$ cat config.mk
export PLATFORM = asap7
export DESIGN_NAME = flit_sink_monitor
export DESIGN_NICKNAME = d
export VERILOG_FILES = /design/src/rtl/flit_sink_monitor_pkg.sv /design/src/rtl/flit_popcount.sv /design/src/rtl/flit_sink_monitor.sv
export SDC_FILE = /design/constraint.sdc
export NUM_CORES = 1
export LEC_CHECK = 0
export ABC_CLOCK_PERIOD_IN_PS = 1780
export BUFFER_PORTS_ARGS = -buffer_cell BUFx2_ASAP7_75t_R
export CELL_PAD_IN_SITES_DETAIL_PLACEMENT = 0
export CELL_PAD_IN_SITES_GLOBAL_PLACEMENT = 1
export CORE_MARGIN = 2
export CORE_UTILIZATION = 45
export CORNER = TC
export DETAILED_ROUTE_END_ITERATION = 10
export MAX_ROUTING_LAYER = M5
export PLACE_DENSITY_LB_ADDON = 0.25
export SETUP_SLACK_MARGIN = 5.0
export SYNTH_ARGS = -nofsm -noshare
export SYNTH_HDL_FRONTEND = slang
export SYNTH_SLANG_ARGS = --single-unit
$ cat constraint.sdc
# times in ps, capacitances in fF
create_clock -name clk -period 1780 [get_ports clk]
set_input_delay 178 -clock clk [delete_from_list [all_inputs] [get_ports clk]]
set_output_delay 178 -clock clk [all_outputs]
set_load 1 [all_outputs]
$ cat src/rtl/flit_sink_monitor_pkg.sv
// Shared flit field layout, type codes and per-VC framing states for the sink monitor.
package flit_sink_monitor_pkg;

  localparam int unsigned DataWDef = 66;
  localparam int unsigned VchDef   = 2;
  localparam int unsigned CntWDef  = 32;
  localparam int unsigned TypeW    = 2;  // type field occupies the top TypeW bits of a flit

  typedef enum logic [1:0] {
    FtNone = 2'b00,
    FtHead = 2'b01,
    FtTail = 2'b10,
    FtData = 2'b11
  } flit_type_e;

  typedef enum logic {
    StIdle = 1'b0,
    StBody = 1'b1
  } vc_state_e;

  function automatic int unsigned vch_width(input int unsigned vch);
    return (vch > 1) ? $clog2(vch) : 1;
  endfunction

endpackage

$ cat src/rtl/flit_popcount.sv
// Combinational population count of a flit payload.
module flit_popcount
  import flit_sink_monitor_pkg::*;
#(
  parameter int unsigned DATAW = DataWDef,
  localparam int unsigned PayW = DATAW - TypeW,
  localparam int unsigned PcW  = $clog2(DATAW - 1)
) (
  input  logic [PayW-1:0] payload,
  output logic [PcW-1:0]  count
);

  always_comb begin
    count = '0;
    for (int i = 0; i < PayW; i++) begin
      count = count + PcW'(payload[i]);
    end
  end

endmodule

$ cat src/rtl/flit_sink_monitor.sv
// Router output-port sink: per-VC HEAD/DATA/TAIL framing checks, packet/flit/error statistics
// and payload toggle accumulation for switching-activity estimation.
module flit_sink_monitor
  import flit_sink_monitor_pkg::*;
#(
  parameter int unsigned DATAW = DataWDef,
  parameter int unsigned VCH   = VchDef,
  parameter int unsigned CNTW  = CntWDef,
  localparam int unsigned VCHW = vch_width(VCH)
) (
  input  logic             clk,
  input  logic             rst_,
  input  logic [DATAW-1:0] idata,
  input  logic             ivalid,
  input  logic [VCHW-1:0]  ivch,
  input  logic             en,
  input  logic             clr,
  output logic             pkt_done,
  output logic [VCHW-1:0]  pkt_vch,
  output logic [CNTW-1:0]  pkt_len,
  output logic [CNTW-1:0]  pkt_cnt,
  output logic [CNTW-1:0]  flit_cnt,
  output logic [CNTW-1:0]  tog_cnt,
  output logic [CNTW-1:0]  err_cnt,
  output logic             err_sticky
);

  localparam int unsigned PayW = DATAW - TypeW;
  localparam int unsigned PcW  = $clog2(DATAW - 1);
  localparam int unsigned SumW = CNTW + PcW;

  function automatic logic [CNTW-1:0] sat_inc(input logic [CNTW-1:0] a);
    return (&a) ? a : a + CNTW'(1);
  endfunction

  flit_type_e      ftype;
  logic [PayW-1:0] payload;
  logic [PayW-1:0] prev_q;
  logic [PcW-1:0]  pop;
  logic [SumW-1:0] tog_sum;
  logic [CNTW-1:0] tog_next;

  vc_state_e       state_q [VCH];
  vc_state_e       state_d [VCH];
  logic [CNTW-1:0] len_q   [VCH];
  logic [CNTW-1:0] len_d   [VCH];

  logic            flit_err;
  logic            done_d;
  logic [CNTW-1:0] done_len_d;

  assign ftype   = flit_type_e'(idata[DATAW-1 -: TypeW]);
  assign payload = idata[PayW-1:0];

  // Toggles measure wire activity, so the reference payload is shared by all VCs.
  flit_popcount #(
    .DATAW(DATAW)
  ) u_popcount (
    .payload(payload ^ prev_q),
    .count  (pop)
  );

  // Widened sum so a popcount wider than the counter still saturates correctly.
  assign tog_sum  = SumW'(tog_cnt) + SumW'(pop);
  assign tog_next = (|tog_sum[SumW-1:CNTW]) ? '1 : tog_sum[CNTW-1:0];

  always_comb begin
    state_d    = state_q;
    len_d      = len_q;
    flit_err   = 1'b0;
    done_d     = 1'b0;
    done_len_d = '0;
    if (ivalid) begin
      for (int v = 0; v < VCH; v++) begin
        if (VCHW'(v) == ivch) begin
          case (ftype)
            FtHead: begin
              flit_err   = (state_q[v] == StBody);
              state_d[v] = StBody;
              len_d[v]   = CNTW'(1);
            end
            FtData: begin
              if (state_q[v] == StBody) len_d[v] = sat_inc(len_q[v]);
              else                      flit_err = 1'b1;
            end
            FtTail: begin
              if (state_q[v] == StBody) begin
                state_d[v] = StIdle;
                len_d[v]   = '0;
                done_d     = 1'b1;
                done_len_d = sat_inc(len_q[v]);
              end else begin
                flit_err = 1'b1;
              end
            end
            default: flit_err = 1'b1;
          endcase
        end
      end
    end
  end

  always_ff @(posedge clk or negedge rst_) begin
    if (!rst_) begin
      for (int v = 0; v < VCH; v++) begin
        state_q[v] <= StIdle;
        len_q[v]   <= '0;
      end
      prev_q     <= '0;
      pkt_done   <= 1'b0;
      pkt_vch    <= '0;
      pkt_len    <= '0;
      pkt_cnt    <= '0;
      flit_cnt   <= '0;
      tog_cnt    <= '0;
      err_cnt    <= '0;
      err_sticky <= 1'b0;
    end else begin
      state_q  <= state_d;
      len_q    <= len_d;
      pkt_done <= done_d;
      if (ivalid)  prev_q <= payload;
      if (done_d) begin
        pkt_vch <= ivch;
        pkt_len <= done_len_d;
      end
      // clr wins over any increment landing in the same cycle.
      if (clr) begin
        pkt_cnt    <= '0;
        flit_cnt   <= '0;
        tog_cnt    <= '0;
        err_cnt    <= '0;
        err_sticky <= 1'b0;
      end else if (en && ivalid) begin
        flit_cnt <= sat_inc(flit_cnt);
        tog_cnt  <= tog_next;
        if (done_d) pkt_cnt <= sat_inc(pkt_cnt);
        if (flit_err) begin
          err_cnt    <= sat_inc(err_cnt);
          err_sticky <= 1'b1;
        end
      end
    end
  end

endmodule

$ cat asap7_excerpts/config.mk
# Excerpt of asap7/config.mk
# A value set with ?= is a default, which the design's own settings replace.
export DONT_USE_CELLS          = *x1p*_ASAP7* *xp*_ASAP7*
export DONT_USE_CELLS          += SDF* ICG*
export PLACE_DENSITY ?= 0.60
export MIN_ROUTING_LAYER       ?= M2
export MIN_CLK_ROUTING_LAYER   ?= M4
export MAX_ROUTING_LAYER       ?= M7
$ cat asap7_excerpts/tech.lef
# Excerpt of asap7/lef/asap7_tech_1x_201209.lef
LAYER M2
  TYPE ROUTING ;
  DIRECTION HORIZONTAL ;
  WIDTH 0.018 ;
  PITCH 0.045 0.036 ;
END M2
LAYER M3
  TYPE ROUTING ;
  DIRECTION VERTICAL ;
  PITCH 0.036 ;
  WIDTH 0.018 ;
END M3
LAYER M4
  TYPE ROUTING ;
  DIRECTION HORIZONTAL ;
  PITCH 0.048 ;
  WIDTH 0.024 ;
END M4
LAYER M5
  TYPE ROUTING ;
  DIRECTION VERTICAL ;
  PITCH 0.048 ;
  WIDTH 0.024 ;
END M5
LAYER M6
  TYPE ROUTING ;
  DIRECTION HORIZONTAL ;
  PITCH 0.064 ;
  WIDTH 0.032 ;
END M6
LAYER M7
  TYPE ROUTING ;
  DIRECTION VERTICAL ;
  PITCH 0.064 ;
  WIDTH 0.032 ;
  TYPE ROUTING ;
  DIRECTION VERTICAL ;
END M7
# Excerpt of asap7/lef/asap7sc7p5t_28_R_1x_220121a.lef
SITE asap7sc7p5t
  CLASS CORE ;
  SIZE 0.054 BY 0.270 ;
END asap7sc7p5t
$ cat asap7_excerpts/setRC.tcl
# Excerpt of asap7/setRC.tcl
# kohm/um and fF/um, for estimates until the routed wires are extracted.
set_layer_rc -layer M2 -resistance 4.62311E-02 -capacitance 1.84542E-01
set_layer_rc -layer M3 -resistance 3.63251E-02 -capacitance 1.53955E-01
set_layer_rc -layer M4 -resistance 2.03083E-02 -capacitance 1.89434E-01
set_layer_rc -layer M5 -resistance 1.93005E-02 -capacitance 1.71593E-01
set_layer_rc -layer M6 -resistance 1.18619E-02 -capacitance 1.76146E-01
set_layer_rc -layer M7 -resistance 1.25311E-02 -capacitance 1.47030E-01
set_wire_rc -signal -resistance 3.23151E-02 -capacitance 1.73323E-01
set_wire_rc -clock -resistance 5.13971E-02 -capacitance 1.44549E-01
$ cat asap7_excerpts/cells.lib
/* Excerpt of the cell library that the flow read, with its values unchanged. Cells: for some kinds
   of gate, the type with the most instances after synthesis. Some cells of the worst setup path
   after layout are included. Delay tables are given for some arcs of that path, cut to the rows and
   columns near its slews and loads. Where several tables fit an arc's edges, the slowest sets its
   delay; tables that set no delay on this path are left out. Further tables are examples, with
   their first few index points only. Units and nominal conditions, the same in each file, are given
   once. Everything else is left out. */
/* asap7/lib/NLDM/asap7sc7p5t_AO_RVT_TT_nldm_211120.lib.gz */
library (asap7sc7p5t_AO_RVT_TT_nldm_211120) {
  delay_model : table_lookup;
  capacitive_load_unit (1,ff);
  leakage_power_unit : "1pW";
  time_unit : "1ps";
  voltage_unit : "1V";
  nom_temperature : 25;
  nom_voltage : 0.7;
  operating_conditions (PVT_0P7V_25C) {
    process : 1;
    temperature : 25;
    voltage : 0.7;
  }
  lu_table_template (delay_template_7x7_x1) {
    variable_1 : input_net_transition;
    variable_2 : total_output_net_capacitance;
  }
  cell (AO21x1_ASAP7_75t_R) {
    area : 0.08748;
    leakage_power () {
      value : 121.333;
    }
    pin (Y) {
      direction : output;
      function : "(A1 * A2) + (B)";
      timing () {
        related_pin : "A1";
        timing_sense : positive_unate;
        timing_type : combinational;
        cell_fall (delay_template_7x7_x1) {
          index_1 ("20, 40, 80");
          index_2 ("0.72, 1.44, 2.88, 5.76, 11.52, 23.04");
          values ( \
            "24.4273, 27.4572, 32.7291, 42.4191, 61.2048, 98.5724", \
            "29.9196, 33.0527, 38.3962, 48.1216, 66.9248, 104.294", \
            "37.4254, 40.6912, 46.1233, 55.9614, 74.99, 112.415" \
          );
        }
      }
    }
    pin (A1) {
      direction : input;
      capacitance : 0.556025;
    }
    pin (A2) {
      direction : input;
      capacitance : 0.57002;
    }
    pin (B) {
      direction : input;
      capacitance : 0.570737;
    }
  }
}
/* asap7/lib/NLDM/asap7sc7p5t_INVBUF_RVT_TT_nldm_220122.lib.gz */
library (asap7sc7p5t_INVBUF_RVT_TT_nldm_211120) {
  lu_table_template (delay_template_7x7_x1) {
    variable_1 : input_net_transition;
    variable_2 : total_output_net_capacitance;
  }
  cell (BUFx2_ASAP7_75t_R) {
    area : 0.0729;
    pin (Y) {
      direction : output;
      function : "A";
      timing () {
        related_pin : "A";
        timing_sense : positive_unate;
        timing_type : combinational;
        cell_fall (delay_template_7x7_x1) {
          index_1 ("5, 10, 20");
          index_2 ("1.44, 2.88");
          values ( \
            "18.469, 21.5177", \
            "20.1543, 23.2247", \
            "23.8343, 26.8191" \
          );
        }
      }
    }
    pin (A) {
      direction : input;
      capacitance : 0.534279;
    }
  }
  cell (INVx1_ASAP7_75t_R) {
    area : 0.04374;
    leakage_power () {
      value : 51.1588;
    }
    pin (Y) {
      direction : output;
      function : "!A";
      timing () {
        related_pin : "A";
        timing_sense : negative_unate;
        timing_type : combinational;
        cell_rise (delay_template_7x7_x1) {
          index_1 ("10, 20, 40");
          index_2 ("0.72, 1.44, 2.88");
          values ( \
            "8.69936, 11.6159, 17.3129", \
            "11.5932, 15.2686, 21.1646", \
            "15.6899, 20.6986, 28.2361" \
          );
        }
      }
    }
    pin (A) {
      direction : input;
      capacitance : 0.619928;
    }
  }
}
/* asap7/lib/NLDM/asap7sc7p5t_OA_RVT_TT_nldm_211120.lib.gz */
library (asap7sc7p5t_OA_RVT_TT_nldm_211120) {
  lu_table_template (delay_template_7x7_x1) {
    variable_1 : input_net_transition;
    variable_2 : total_output_net_capacitance;
  }
  cell (OA211x2_ASAP7_75t_R) {
    area : 0.11664;
    pin (Y) {
      direction : output;
      function : "(A1 * B * C) + (A2 * B * C)";
      timing () {
        related_pin : "C";
        timing_sense : positive_unate;
        timing_type : combinational;
        when : "(A1 * A2 * B)";
        cell_fall (delay_template_7x7_x1) {
          index_1 ("5, 10, 20, 40");
          index_2 ("1.44, 2.88");
          values ( \
            "37.0058, 41.0607", \
            "38.6479, 42.7264", \
            "42.104, 46.1781", \
            "49.774, 53.8421" \
          );
        }
      }
    }
    pin (A1) {
      direction : input;
      capacitance : 0.488092;
    }
    pin (A2) {
      direction : input;
      capacitance : 0.516908;
    }
    pin (B) {
      direction : input;
      capacitance : 0.393812;
    }
    pin (C) {
      direction : input;
      capacitance : 0.404454;
    }
  }
}
/* asap7/lib/NLDM/asap7sc7p5t_SEQ_RVT_TT_nldm_220123.lib */
library (asap7sc7p5t_SEQ_RVT_TT_nldm_220123) {
  power_lut_template (passive_power_template_7x1) {
    variable_1 : input_transition_time;
  }
  cell (DFFASRHQNx1_ASAP7_75t_R) {
    area : 0.37908;
    leakage_power () {
      value : 288.555;
    }
    pin (QN) {
      direction : output;
      function : "IQN";
    }
    pin (CLK) {
      direction : input;
      capacitance : 0.462899;
      internal_power () {
        when : "(!D * !RESETN * !SETN * !QN)";
        rise_power (passive_power_template_7x1) {
          index_1 ("5, 10");
          values ( \
            "0.267014, 0.264108" \
          );
        }
      }
    }
    pin (D) {
      direction : input;
      capacitance : 0.561679;
    }
    pin (RESETN) {
      direction : input;
      capacitance : 0.73979;
    }
    pin (SETN) {
      direction : input;
      capacitance : 1.07945;
    }
    ff (IQN,IQNN) {
      clear : "!SETN";
      clocked_on : "CLK";
      next_state : "!D";
      preset : "!RESETN";
    }
  }
}
/* asap7/lib/NLDM/asap7sc7p5t_SIMPLE_RVT_TT_nldm_211120.lib.gz */
library (asap7sc7p5t_SIMPLE_RVT_TT_nldm_211120) {
  lu_table_template (delay_template_7x7_x1) {
    variable_1 : input_net_transition;
    variable_2 : total_output_net_capacitance;
  }
  power_lut_template (power_template_7x7_x1) {
    variable_1 : input_transition_time;
    variable_2 : total_output_net_capacitance;
  }
  cell (AND4x2_ASAP7_75t_R) {
    area : 0.11664;
    pin (Y) {
      direction : output;
      function : "(A * B * C * D)";
      timing () {
        related_pin : "C";
        timing_sense : positive_unate;
        timing_type : combinational;
        cell_fall (delay_template_7x7_x1) {
          index_1 ("10, 20");
          index_2 ("2.88, 5.76");
          values ( \
            "22.5934, 27.7368", \
            "26.3151, 31.4759" \
          );
        }
      }
    }
    pin (A) {
      direction : input;
      capacitance : 0.594102;
    }
    pin (B) {
      direction : input;
      capacitance : 0.551155;
    }
    pin (C) {
      direction : input;
      capacitance : 0.548683;
    }
    pin (D) {
      direction : input;
      capacitance : 0.565816;
    }
  }
  cell (MAJx2_ASAP7_75t_R) {
    area : 0.13122;
    pin (Y) {
      direction : output;
      function : "(A * B) + (A * C) + (B * C)";
      timing () {
        related_pin : "C";
        timing_sense : positive_unate;
        timing_type : combinational;
        when : "(!A * B)";
        cell_fall (delay_template_7x7_x1) {
          index_1 ("10, 20, 40, 80, 160, 320");
          index_2 ("1.44, 2.88, 5.76");
          values ( \
            "28.7274, 32.2831, 38.1369", \
            "31.6061, 35.1627, 41.0159", \
            "36.8218, 40.3671, 46.2383", \
            "44.6411, 48.3506, 54.463", \
            "55.4399, 59.5234, 65.8787", \
            "70.453, 75.0153, 81.9651" \
          );
        }
      }
    }
    pin (A) {
      direction : input;
      capacitance : 0.597618;
    }
    pin (B) {
      direction : input;
      capacitance : 1.12771;
    }
    pin (C) {
      direction : input;
      capacitance : 0.95901;
    }
  }
  cell (OR3x1_ASAP7_75t_R) {
    area : 0.08748;
    leakage_power () {
      value : 98.7865;
    }
    pin (Y) {
      direction : output;
      function : "(A) + (B) + (C)";
    }
    pin (A) {
      direction : input;
      capacitance : 0.591509;
    }
    pin (B) {
      direction : input;
      capacitance : 0.553062;
    }
    pin (C) {
      direction : input;
      capacitance : 0.553348;
    }
  }
  cell (XNOR2x2_ASAP7_75t_R) {
    area : 0.16038;
    leakage_power () {
      value : 236.537;
    }
    pin (Y) {
      direction : output;
      function : "(A * B) + (!A * !B)";
      internal_power () {
        related_pin : "B";
        when : "!A";
        rise_power (power_template_7x7_x1) {
          index_1 ("5, 10, 20");
          index_2 ("1.44, 2.88");
          values ( \
            "0.489691, 0.497529", \
            "0.485732, 0.493245", \
            "0.479902, 0.487415" \
          );
        }
      }
    }
    pin (A) {
      direction : input;
      capacitance : 0.972655;
    }
    pin (B) {
      direction : input;
      capacitance : 0.940348;
    }
  }
  cell (XOR2x2_ASAP7_75t_R) {
    area : 0.16038;
    pin (Y) {
      direction : output;
      function : "(A * !B) + (!A * B)";
      timing () {
        related_pin : "B";
        timing_sense : negative_unate;
        timing_type : combinational;
        when : "A";
        cell_rise (delay_template_7x7_x1) {
          index_1 ("10, 20");
          index_2 ("2.88, 5.76");
          values ( \
            "38.0655, 44.5554", \
            "41.5295, 48.0387" \
          );
        }
      }
    }
    pin (A) {
      direction : input;
      capacitance : 0.920837;
    }
    pin (B) {
      direction : input;
      capacitance : 0.972031;
    }
  }
}
# Word-level counts from Yosys, hierarchy flattened
# Index checks and enable logic that the tools add are counted.
[classes]
n_addsub = 69
bitwise_logic = 2
muxes = 47
n_reduce_logical = 21
eq_ne = 10
[ops]
columns = ["op", "count"]
rows = [
  ["32-bit two-way mux", 27],
  ["7-bit by 1-bit adder with 7-bit output", 62],
  ["32-bit one-hot mux with 3 select lines", 2],
  ["32-bit by 1-bit adder with 32-bit output (second input constant)", 5],
  ["32-bit AND reduction", 5],
  ["64-bit bitwise XOR", 1],
  ["32-bit by 7-bit adder with 33-bit output", 1],
  ["1-bit two-way mux", 15],
  ["2-bit != test (second input constant)", 7],
  ["3-bit AND reduction", 4],
  ["5-bit AND reduction", 2],
  ["2-bit nonzero test", 4],
  ["7-bit OR reduction", 1],
  ["1-bit one-hot mux with 2 select lines", 3],
  ["2-bit == test (second input constant)", 2],
  ["2-bit AND reduction", 2],
  ["3-bit nonzero test", 1],
  ["1-bit by 1-bit adder with 2-bit output", 1],
  ["2-bit by 1-bit == test with 1-bit output (second input constant)", 1],
  ["2-bit OR reduction", 1],
  ["1-bit logical AND", 1],
  ["1-bit NOT", 1],
]
[word_totals]
register_bits = 293
inputBits = 72
out_inout_bits = 163

# Longest topological paths before layout
[depth]
depth_word = 69
depth_mapped = 33
mapped_depth_nobuf = 31

# Modules after synthesis
# A second synthesis with hierarchy kept.
[unflattened]
cells_unflattened = 1976
hier_area_um2 = 273.900
[by_module_without_submodules]
columns = ["mod", "cells_each", "area_each_um2", "instances"]
rows = [
  ["flit_sink_monitor", 1772, 252.584, 1],
  ["flit_popcount", 204, 21.316, 1],
]

# Least setup slack after synthesis
# No wires, ideal clock.
[synth_timing]
path_kind = "input to register"
startpoint = "input idata[0]"
endpoint = "register tog_cnt[16]"
path_slack_ps = 525.1
n_path_buf = 1
arrival_time_ps = 1246.3
stages = 30
setup_ps = 8.5
cell_sequence = "XOR2x2 XOR2x2 FAx1 INVx1 FAx1 INVx1 FAx1 XNOR2x2 XNOR2x2 FAx1 INVx1 FAx1 INVx1 FAx1 INVx1 FAx1 INVx1 FAx1 INVx1 FAx1 FAx1 MAJx2 MAJx2 MAJx2 MAJx2 AO32x1 AO21x1 BUFx3 OR5x1 OA211x2"
[synth_via]
elab_chain_len = 69
[synth_lines]
columns = ["element", "line_no", "text"]
rows = [
  ["start, declared", "flit_sink_monitor.sv:13", "input logic [DATAW-1:0] idata,"],
  ["64-bit bitwise XOR *", "flit_sink_monitor.sv:59", ".payload(payload ^ prev_q),"],
  ["1-bit by 1-bit adder with 2-bit output *", "flit_popcount.sv:16", "count = count + PcW'(payload[i]);"],
  ["7-bit by 1-bit adder with 7-bit output * (62 in a row)", "flit_popcount.sv:16", ""],
  ["32-bit by 7-bit adder with 33-bit output *", "flit_sink_monitor.sv:64", "assign tog_sum = SumW'(tog_cnt) + SumW'(pop);"],
  ["7-bit OR reduction", "flit_sink_monitor.sv:65", "assign tog_next = (|tog_sum[SumW-1:CNTW]) ? '1 : tog_sum[CNTW-1:0];"],
  ["32-bit two-way mux *", "flit_sink_monitor.sv:65", ""],
  ["32-bit two-way mux *", "flit_sink_monitor.sv:134", "end else if (en && ivalid) begin"],
  ["32-bit two-way mux *", "flit_sink_monitor.sv:128", "if (clr) begin"],
  ["end signal, assigned", "flit_sink_monitor.sv:136", "tog_cnt <= tog_next;"],
  ["end, declared", "flit_sink_monitor.sv:23", "output logic [CNTW-1:0] tog_cnt,"],
]
# Every way passes the cells marked *; elsewhere a longest branch is shown, timed or not. The select of a mux whose other input is x is not followed.
# A chain may end at the register's enable or synchronous reset.

# Worst setup path after layout
# Same ends and word-level chain as after synthesis.

# The excerpt's cells in the synthesized netlist
[synth_cell_usage]
columns = ["cell_type", "count", "area_um2"]
rows = [
  ["INVx1", 303, 13.253],
  ["DFFASRHQNx1", 293, 111.070],
  ["AO21x1", 126, 11.022],
  ["XNOR2x2", 114, 18.283],
  ["OR3x1", 110, 9.623],
  ["BUFx2", 77, 5.613],
  ["XOR2x2", 17, 2.726],
  ["OA211x2", 17, 1.983],
  ["MAJx2", 15, 1.968],
  ["AND4x2", 1, 0.117],
  ["types not in the excerpt (32)", 791, 86.591],
  ["all cells", 1864, 262.250],
]

# Worst setup path after layout, arc by arc
# Extracted parasitics: loads include the wires, and delays are computed at the effective capacitance, not at the whole load.
[layout_launch]
path_kind = "input to register"
input_arrival_ps = 178.0
[layout_path_arcs]
columns = ["cell_type", "arc", "edge_in_out", "wire_delay_in_ps", "input_slew_ps", "fanout", "output_load_fF", "arc_delay_ps"]
rows = [
  ["BUFx2", "A -> Y", "fall -> fall", 0.1, 0.2, 2, 1.70, 17.4],
  ["XOR2x2", "B -> Y", "fall -> rise", 0.1, 10.6, 4, 3.44, 39.3],
  ["XOR2x2", "B -> Y", "rise -> fall", 0.2, 21.7, 1, 1.88, 31.0],
  ["FAx1", "A -> CON", "fall -> rise", 0.1, 13.5, 3, 2.25, 34.2],
  ["FAx1", "CON -> SN", "rise -> fall", 0.0, 57.8, 1, 0.76, 21.1],
  ["INVx1", "A -> Y", "fall -> rise", 0.1, 27.8, 1, 1.87, 19.3],
  ["FAx1", "A -> CON", "rise -> fall", 0.1, 23.5, 1, 0.72, 19.4],
  ["INVx1", "A -> Y", "fall -> rise", 0.0, 23.9, 1, 1.63, 17.1],
  ["FAx1", "CI -> SN", "rise -> fall", 0.1, 20.4, 4, 3.50, 92.9],
  ["OR5x1", "C -> Y", "fall -> fall", 0.2, 105.2, 2, 1.78, 65.8],
  ["AO21x1", "A1 -> Y", "fall -> fall", 0.2, 25.9, 2, 1.23, 28.1],
  ["OA211x2", "C -> Y", "fall -> fall", 0.1, 14.2, 1, 2.18, 42.1],
  ["[... 8 more ...]", "--", "--", "--", "--", "--", "--", "--"],
  ["FAx1", "CI -> CON", "fall -> rise", 0.1, 20.3, 10, 9.69, 93.6],
  ["FAx1", "CON -> SN", "rise -> fall", 0.0, 190.2, 5, 3.77, 65.1],
  ["MAJx2", "C -> Y", "fall -> fall", 0.2, 112.9, 4, 4.34, 55.8],
  ["MAJx2", "C -> Y", "fall -> fall", 0.4, 24.6, 1, 0.64, 30.8],
  ["OR4x1", "D -> Y", "fall -> fall", 0.1, 13.9, 1, 0.76, 38.7],
  ["AND4x2", "C -> Y", "fall -> fall", 0.1, 14.7, 3, 3.87, 25.7],
  ["MAJx2", "B -> Y", "fall -> fall", 0.8, 18.3, 1, 1.03, 31.4],
  ["MAJx2", "C -> Y", "fall -> fall", 0.1, 10.8, 2, 1.56, 29.2],
  ["AO32x1", "A3 -> Y", "fall -> fall", 0.1, 12.9, 11, 9.98, 64.4],
  ["AO21x1", "A1 -> Y", "fall -> fall", 1.3, 77.3, 18, 15.44, 86.0],
  ["OR5x1", "E -> Y", "fall -> fall", 1.2, 115.4, 1, 0.56, 58.2],
  ["OA211x2", "B -> Y", "fall -> fall", 0.1, 15.7, 1, 0.59, 36.3],
]
[layout_capture]
arrival_time_ps = 1485.8
required_time_ps = 1857.5
path_slack_ps = 371.7

==> qor.yml <==
run_status:
  status: "finished, final reports clean"
finish:
  nets: 2452
  n_antenna_cell: 0
  final_layout_size_suffix_gt1_share_pct: 26.3
  synthToLayoutAreaGrowth_pct: 13.8
detailed_routing:
  wl_m3_um: 2730
  wl_m4_um: 563
  first_pass_iters: 4
  route.detailed.drc: 0
  drt-initial-drc-count: 538
  finalWirelength_um: 5880
  vias_per_cell: 7.33
  wl_per_cell_um: 2.34
  m2_length_um: 2370
  num_vias: 18427
  drtAntennaViolNets: 0
yosys:
  synth-main-ff-cell: "DFFASRHQNx1"
  syn_inst: 1864
  avgSynthCellArea_sq_um: 0.141
  yosys-top-cells-area: "DFFASRHQNx1 (42%), XNOR2x2 (7.0%), INVx1 (5.1%), AO21x1 (4.2%), FAx1 (4.1%)"
  synth_seq_area_share_pct: 42.4
  synthTopCellsByCount: "INVx1 (303), DFFASRHQNx1 (293), AO21x1 (126)"
  synth_top_area_share_pct: 42.4
  yosysWarningCount: 1
  async_flop_share_pct: 100
  netlist_area_sq_um: 262
  synth_most_common_cell: "INVx1"
  yosys.cell_types.count: 42
  synth_top_area_cell: "DFFASRHQNx1"
  ys_ff_latch: 293
sta:
  finClkSkew_ps: 11.9
  timing.fmax_ghz: 0.710
  slew_viol_final: 0
  min_period_ps: 1408
  setup_viol: 0
  relSlewSlack_pct: 17.2
  rsz0062_at_grt: "no"
  post-route-period-util_pct: 79.1
  tns_ps: 0
  worst_pin_slew_ps: 265
  hold_viol_final: 0
place:
  routabilityCongestion: 0.633
  hpwl_um: 4320
  portBuffers: 234
global_routing:
  grtUsageTotal_pct: 11.3
  grt_pass1_wl_um: 9130
  grt_pass1_vias: 16468
  grt_max_degree: 113
  overflow: 0
cts:
  root_buffer: "BUFx8"
  h-tree-depth: 1
  cts_tree: "done"
  cts-hold-fix-buffers: 0
  cts_sinks: 293
  numCtsBuffers: 18
  clk_latency_ps: 93
  cts_setup_buffers: 0
  path_clk_slew_ps: 15
  cts_resized: 0
  cts_buffer_depth: 3
worst_setup_path:
  arrival_ps: 1486
  cp_max_fo: 18
  max_stage_delay_ps: 159
  setup.worst_path.end_class: "flip-flop"
  critPathSlowestCell: "FAx1"
  cp-start-kind: "primary input"
  cpMostUsedCell: "FAx1"
  crit_required_ps: 1858
  criticalPathCategory: "primary input to flip-flop"
floorplanning:
  initial_core_util_pct: 45.8
  die_h_um: 28.1
  core_sq_um: 572
  row_count: 88
  die-area_sq_um: 792
  io_pins: 235
  die_w_um: 28.1
min_path:
  hp-class: "flip-flop to flip-flop"
flow_run:
  drv_cap: 0
[cells in the final DEF (no fill, tap or decap), drive strengths merged, types with 78 or more instances in the layout]
cell type / synthesis / routed
INV: 303 / 306
DFFASRHQN: 293 / 293
TIEHI: 1 / 293
BUF: 89 / 268
AO21: 126 / 126
XNOR2: 119 / 119
OR3: 111 / 111
NAND2: 96 / 96
NOR2: 94 / 94
AND3: 78 / 78
[per-layer routing]
| layer | track usage [%] | share of wire (%) |
|---|---|---|
| M5 | 1.87 | 3.6 |
| M7 | - | 0 |
| M4 | 2.25 | 9.6 |
| M2 | 21.8 | 40 |
| M6 | - | 0 |
| M3 | 16.5 | 46 |
[worst paths after layout]
kind,startpoint,to,slack (ps),cells past startpoint
max in group asynchronous,rst_,len_q[2],1458,2
worst max register to register,prev_q[0],tog_cnt[16],405,27
worst max-delay path,idata[0],tog_cnt[16],372,28
min in group asynchronous,rst_,flit_cnt[17],86,1
worst min-delay path,pkt_len[20],pkt_len[20],58,1
worst min register to register,pkt_len[20],pkt_len[20],58,1
[area by class of cell]
cell class              instances  area (sq um)
well taps                     176          5.13
tie cells                     293          12.8
clock buffers                  28          6.91
inverters                     303          13.3
repair buffers                240          17.9
multi-input cells            1178           131
flip-flops and latches        293           111
clock inverters                 3         0.219
fillers                      3035           274
[sequential cells by signal, indices dropped and copies added (netlist names), 2 cells and up]
signal / flops
tog_cnt: 32
pkt_cnt: 32
prev_q: 64
flit_cnt: 32
pkt_len: 32
err_cnt: 32
len_q: 64
state_q: 2
[stage by stage]
step	utilization, %	setup WS (ps)	std cells	instance area [sq um]	hold slack [ps]
final	52.1	372	2514	298	58.5
after global routing	52.1	329	2514	298	59.8
after CTS	52.1	382	2514	298	58.4
after detailed placement	50.9	293	2483	291	58.7
after global placement	50.9	319	2483	291	58.1
after floorplan	-	525	2156	275	56.0
[critical path: cells and delay by family]
| family | cells | cell delay (ps) |
|---|---|---|
| fa+ha+maj | 11 | 671 |
| compound gates | 5 | 257 |
| simple gates | 4 | 188 |
| buf+inv | 6 | 115 |
| xor+xnor | 2 | 70 |
[logic make-up after synthesis]
group | synth area share [%]
simple gates | 20.0
compound gates | 16.7
buf+inv | 7.65
flops | 42.4
xor+xnor | 8.34
fa+ha+maj | 4.88
other cells | 0.0167
Power is left out: the tool's default activity adds up to more than one toggle a clock period on the data nets, which glitch-free logic cannot reach.
